--- src/rtl/serial_adder_ctrl.sv ---
`default_nettype none
// +----------------------------------------------------------------------------+
// | Module : serial_adder_ctrl (with helper full_adder)                        |
// | Bit-serial adder: one full_adder reused over WIDTH cycles, LSB first.      |
// | Optional signed-overflow output enabled by SERIAL_ADDER_OVERFLOW_EN.       |
// | Revision: 1.0                                                              |
// +----------------------------------------------------------------------------+

module full_adder (
  input  logic i_a,
  input  logic i_b,
  input  logic i_cin,
  output logic o_sum,
  output logic o_cout
);
  logic w_p;

  assign w_p    = i_a ^ i_b;
  assign o_sum  = w_p ^ i_cin;
  assign o_cout = (i_a & i_b) | (i_cin & w_p);
endmodule

module serial_adder_ctrl #(
  parameter int WIDTH = 8
) (
  input  logic             i_clk,
  input  logic             i_rst_n,
  input  logic             i_start,
  input  logic [WIDTH-1:0] i_a,
  input  logic [WIDTH-1:0] i_b,
  input  logic             i_carry_in,
  output logic             o_busy,
  output logic             o_done,
  output logic [WIDTH-1:0] o_s,
  output logic             o_carry_out
`ifdef SERIAL_ADDER_OVERFLOW_EN
  ,
  output logic             o_overflow
`endif
);

  localparam int c_cnt_w = (WIDTH > 1) ? $clog2(WIDTH) : 1;
  localparam logic [c_cnt_w-1:0] c_cnt_last = c_cnt_w'(WIDTH - 1);

  typedef enum logic [1:0] {
    S_IDLE = 2'd0,
    S_RUN  = 2'd1,
    S_DONE = 2'd2
  } state_t;

  state_t             r_state;
  state_t             w_state_next;
  logic               w_accept;
  logic               w_last;
  logic [WIDTH-1:0]   r_a;
  logic [WIDTH-1:0]   r_b;
  logic [WIDTH-1:0]   r_sum;
  logic               r_carry;
  logic [c_cnt_w-1:0] r_cnt;
  logic               w_sum_bit;
  logic               w_cout;
  logic [WIDTH-1:0]   w_a_shift;
  logic [WIDTH-1:0]   w_b_shift;
  logic [WIDTH-1:0]   w_sum_shift;

  always_ff @(posedge i_clk or negedge i_rst_n) begin
    if (!i_rst_n) begin
      r_state <= S_IDLE;
    end else begin
      r_state <= w_state_next;
    end
  end

  always_comb begin
    w_state_next = r_state;
    w_accept     = 1'b0;
    w_last       = 1'b0;
    o_busy       = 1'b0;
    o_done       = 1'b0;
    case (r_state)
      S_IDLE: begin
        if (i_start) begin
          w_accept     = 1'b1;
          w_state_next = S_RUN;
        end
      end
      S_RUN: begin
        o_busy = 1'b1;
        if (r_cnt == c_cnt_last) begin
          w_last       = 1'b1;
          w_state_next = S_DONE;
        end
      end
      S_DONE: begin
        o_done = 1'b1;
        if (i_start) begin
          w_accept     = 1'b1;
          w_state_next = S_RUN;
        end else begin
          w_state_next = S_IDLE;
        end
      end
      default: w_state_next = S_IDLE;
    endcase
  end

  full_adder u_fa (
    .i_a    (r_a[0]),
    .i_b    (r_b[0]),
    .i_cin  (r_carry),
    .o_sum  (w_sum_bit),
    .o_cout (w_cout)
  );

  // A single-bit datapath has nothing to shift; the sum bit is the whole result.
  generate
    if (WIDTH == 1) begin : g_w1
      assign w_a_shift   = 1'b0;
      assign w_b_shift   = 1'b0;
      assign w_sum_shift = w_sum_bit;
    end else begin : g_wn
      assign w_a_shift   = {1'b0, r_a[WIDTH-1:1]};
      assign w_b_shift   = {1'b0, r_b[WIDTH-1:1]};
      assign w_sum_shift = {w_sum_bit, r_sum[WIDTH-1:1]};
    end
  endgenerate

  always_ff @(posedge i_clk or negedge i_rst_n) begin
    if (!i_rst_n) begin
      r_a         <= '0;
      r_b         <= '0;
      r_sum       <= '0;
      r_carry     <= 1'b0;
      r_cnt       <= '0;
      o_s         <= '0;
      o_carry_out <= 1'b0;
`ifdef SERIAL_ADDER_OVERFLOW_EN
      o_overflow  <= 1'b0;
`endif
    end else if (w_accept) begin
      r_a     <= i_a;
      r_b     <= i_b;
      r_carry <= i_carry_in;
      r_sum   <= '0;
      r_cnt   <= '0;
    end else if (r_state == S_RUN) begin
      r_a     <= w_a_shift;
      r_b     <= w_b_shift;
      r_sum   <= w_sum_shift;
      r_carry <= w_cout;
      r_cnt   <= w_last ? '0 : r_cnt + c_cnt_w'(1);
      if (w_last) begin
        o_s         <= w_sum_shift;
        o_carry_out <= w_cout;
`ifdef SERIAL_ADDER_OVERFLOW_EN
        // r_carry here is the carry into the MSB position.
        o_overflow  <= r_carry ^ w_cout;
`endif
      end
    end
  end

endmodule
`default_nettype wire
--- config.mk ---
export PLATFORM = asap7
export DESIGN_NAME = serial_adder_ctrl
export DESIGN_NICKNAME = d
export VERILOG_FILES = /design/src/rtl/serial_adder_ctrl.sv
export SDC_FILE = /design/constraint.sdc
export NUM_CORES = 1
export LEC_CHECK = 0
export CAP_MARGIN = 15
export CORE_ASPECT_RATIO = 2
export CORE_MARGIN = 1
export CORE_UTILIZATION = 46
export CORNER = TC
export DETAILED_ROUTE_END_ITERATION = 10
export DONT_BUFFER_PORTS = 1
export PLACE_DENSITY = 0.68
export SYNTH_ARGS = -nofsm -noshare
export SYNTH_HDL_FRONTEND = slang
export SYNTH_SLANG_ARGS = --single-unit
export TNS_END_PERCENT = 100
--- constraint.sdc ---
# times in ps, capacitances in fF
create_clock -name i_clk -period 320 [get_ports i_clk]
set_clock_uncertainty 10 [all_clocks]
set_input_delay 64 -clock i_clk [delete_from_list [all_inputs] [get_ports i_clk]]
set_output_delay 64 -clock i_clk [all_outputs]
set_load 1 [all_outputs]
== After elaboration in Yosys (flattened, before gate mapping) ==
Cells that the tools add are included.
Operators by class
  bitwise gates (word level): 6
  eq/ne operators: 5
  reduce and logical (&&, ||, !) cells: 5
  $add $sub $neg: 1
  multiplexer cells: 21
Operator list (number)
  2-to-1 mux 8 bit: 6
  2-to-1 mux 1 bit: 9
  2-to-1 mux 3 bit: 3
  one-hot mux 2 bit (3 select lines): 1
  2-to-1 mux 2 bit: 2
  inequality test 2 bit (second input constant): 2
  adder 3 x 1 -> 3 bit (second input constant): 1
  == test 3 bit (second input constant): 1
  AND reduction 3 bit: 1
  bitwise AND 1 bit: 2
  == test 2 x 1 -> 1 bit (second input constant): 1
  == test 2 bit (second input constant): 1
  zero test 2 bit: 1
  AND reduction 2 bit: 1
  nonzero test 2 bit: 1
  OR reduction 2 bit: 1
  bitwise XOR 1 bit: 2
  NOT 1 bit: 1
  bitwise OR 1 bit: 1
Word-level totals
  register bits: 39
  word-level logic and storage cells: 46

== Logic depth before layout (Yosys ltp) ==
  word-level depth: 6
  depth in mapped cells: 5

== Modules after synthesis ==
A second synthesis with hierarchy kept.
Second synthesis, totals
  cell total of the unflattened synthesis: 177
  area total of the unflattened synthesis: 28.446 um2
Modules (own cells, without submodules)
  serial_adder_ctrl: cells an instance 174, times used 1, area an instance 28.096 um2
  full_adder: cells an instance 3, times used 1, area an instance 0.350 um2

== Worst setup path after synthesis ==
OpenSTA, ideal clock, no wires.
  path kind: register -> output
  start point: register r_state[0]
  end point: output port o_done
  buffers on the path: 2
  setup slack: 80.2 ps
  arrival time: 165.8 ps
  data required time: 246.0 ps
  stages on the path, launching flop included: 4
  cells stage by stage: DFFASRHQNx1 -> BUFx3 -> BUFx2 -> AND2x2
On the way
  longest elaborated chain between the ends: 2
Ends and longest elaborated chain
  from (decl): line 51  | state_t r_state;
  from (signal assigned): line 70  | r_state <= w_state_next;
  == test 2 bit: line 80  | case (r_state)
  2-to-1 mux 1 bit: line 80
  to (decl): line 33  | output logic o_done,
No other way between the ends.

== Worst setup path in the final report ==
  start point: register r_state[0]
  end point: output port o_busy
On the way
  longest elaborated chain between the ends: 2
Ends and longest elaborated chain
  == test 2 x 1 -> 1 bit: line 80
  2-to-1 mux 1 bit: line 80
  to (decl): line 32  | output logic o_busy,
No other way between the ends.

==> metrics <==
CTS Buf Count=5; RSZ-0062 raised after global routing=false; # rows=40; endpoint class of the critical path=output pin; synth warn=1; vias=between 1.5k and 2k; post-synthesis compound-gate area fraction=roughly a quarter; Crit Path Category=reg2out; first-pass GRT wire length=roughly 800 um; PwrDens=22,300 nW/um^2; Critical path origin=r_state[0]$_DFFE_PN0P_; post-synthesis simple-gate area fraction=around 14%; Slew headroom=about half; XOR/XNOR Fraction of Synth Area=0%; sequential-to-total area share from yosys stat=around 51%; hold_ws=~3.1 ps; outcome=finished, final reports clean; Final nets=234; WL M3=261 um; Top FF cell, synth=DFFASRHQNx1; slowest stage cell, crit path=DFFASRHQNx1; WP data arrival=219 ps; largest net degree at the start of global routing=39; Final ANT Viol Nets=0; wire per inst=approximately 1.7 um; Final GP Congestion=0.523; Iteration-0 DRC Markers=38; routed wire length=486 um; Setup Total Neg Slack=0 ps; clock latency on the worst-skew pair=56 ps; minimum clock period=293 ps; I/O pin cnt=31; Initial Utilization=47.9%; CP Data Required Time=246 ps; max layer used=M5; Die Span X=around 7.6 um; PortBufs=0; crit start category=flop; Hold Fails Final Rpt=0; Reg clk slew, reported paths=22 ps; CP cell instances=INVx3, NAND2x2, INVx1; largest family of logic cells by synthesized area=compound AO/OA/AOI/OAI gates; max incr delay on CP=between 70 and 80 ps; DRC=0; Core ar.=a little under 60 sq um; number of vias per cell=around 6; CTS root buffer=BUFx4; CTS Buffer Depth=2; worst reg2reg startpoint=r_state[0]$_DFFE_PN0P_; HP Start=i_b[7]; final worst path period share=around 90%; Max-Cap Viols=0; CTS tree=built; diodes inserted=0; HP Class=in2reg; Post-Syn Area=around 29 sq um; post-synthesis adder-cell area fraction=0.716%; endpoints failing setup=0; vias in the first global route=~1.7k; final slew viol count=0; CP Max Fanout=18; GRT overflow=0; Slew @ Worst Pin=~160 ps; drt pass-1 iters=4; die height=approximately 13 um; routed wl M4=50 um; Yosys cell types=26; Async SR Flop Fraction=between 90% and 100%; share of layout cells above drive strength 1=a little under a fifth; max frequency=3.42 GHz; Mean Syn Cell Area=0.162 sq um; GRT Total Usage=approximately 6.2%; Area growth, synth to finish=14.8%; M2 WL=between 150 and 200 um; hpwl dp=roughly 350 um; Max VDD drop=between 0.007 and 0.008 V; die area=between 90 and 100 sq um; Yosys reg bits=38; Sink Count=38; H-tree depth=2; Post-Syn Instances=between 150 and 200; Lkg Pwr=17.4 nW
power by group:
group	internal, mW	switching [mW]
clock network	0.0556	0.0464
registers	0.236	0.0490
logic	0.161	0.181
metrics by stage:
| stage | power (mW) | instances | cell area [sq um] | utilization [%] | setup WS [ps] |
|---|---|---|---|---|---|
| 4_1_cts | 0.728 | 293 | 32.6 | 54.9 | 5.24 |
| 6_report | 0.729 | 294 | 32.7 | 55.0 | 27.2 |
| 2_1_floorplan | 0.610 | 213 | 30.1 | - | 80.2 |
| 5_1_grt | 0.755 | 294 | 32.7 | 55.0 | 20.7 |
| 3_5_place_dp | 0.624 | 284 | 31.6 | 53.0 | 57.7 |
| 3_3_place_gp | 0.620 | 284 | 31.6 | 53.0 | 61.8 |
what timing repair did:
| action | 4_1_cts | 5_1_grt |
|---|---|---|
| endpoints found under the setup margin | 1 | 1 |
| cloned | 0 | 0 |
| setup buffers | 0 | 1 |
| hold buffers | 1 | 0 |
| pin swaps | 0 | 0 |
| resized for setup | 1 | 0 |
| hold endpoints to repair | 38 | 0 |
critical path: cells and delay by family, from the launching register on:
family | cells | cell delay (ps)
flip-flops | 1 | 71
buffers and inverters | 2 | 58
AND/OR/NAND/NOR | 1 | 33
cell usage in the layout (no fill, tap or decap), drive strengths merged, types with 7 or more instances in the layout:
cell type	Yosys	layout
AND3	16	16
AND4	9	9
AO21	10	10
AO221	8	8
AO31	9	9
AOI21	9	9
BUF	13	13
DFFASRHQN	38	38
INV	34	35
OAI22	7	7
OR3	9	9
TIEHI	1	38
final cells by class:
type                       instances  area, sq um
inverter                          34         1.53
sequential                        38         14.4
tie                               38         1.66
clock inverter                     1       0.0729
tap                               80         2.33
timing repair buffer               6        0.510
clock buffer                       7        0.919
multi-input combinational         90         11.3
fill                             314         26.8
cells in the mapped netlist, types with 3 or more instances:
library cell  instances  area share [%]
AOI21x1               9             3.7
AND4x1                9             3.2
AND3x1               16             4.9
AO31x2                9             7.4
AO21x1               10             3.1
INVx1                32             4.9
BUFx2                 4             1.0
OAI22x1               7             3.6
DFFASRHQNx1          38              51
BUFx3                 6             1.8
OR3x1                 9             2.8
AO221x2               7             3.9
BUFx6f                3             1.5
per-layer routing:
metal	vias to the layer above	track usage, %
M7	-	0
M6	0	0
M5	0	2.58
M4	13	2.64
M3	109	13.3
M2	1008	11.8
M1	645	-
registers in the layout, indices dropped and copies added (netlist names):
signal / count
o_s: 8
r_a: 8
r_b: 8
r_sum: 7
r_cnt: 3
r_state: 2
o_carry_out: 1
r_carry: 1
path summary, 6_finish.rpt:
path,endpoint,slack [ps],cells after the start
max,o_busy,27,3
min,r_b[7]$_DFFE_PN0P_,3,1
max reg2reg,r_sum[6]$_DFFE_PN0P_,59,5
min reg2reg,o_s[5]$_DFFE_PN0P_,47,1
max in group asynchronous,r_b[3]$_DFFE_PN0P_,240,1
min in group asynchronous,o_s[1]$_DFFE_PN0P_,23,1
logic make-up (layout without fill, tap and decap cells):
logic type	after synthesis	in the layout
compound gates	49	49
buf+inv	47	48
other cells	1	38
flops	38	38
simple gates	40	40
fa+ha+maj	1	1
Power figures use the tool's default switching activity.
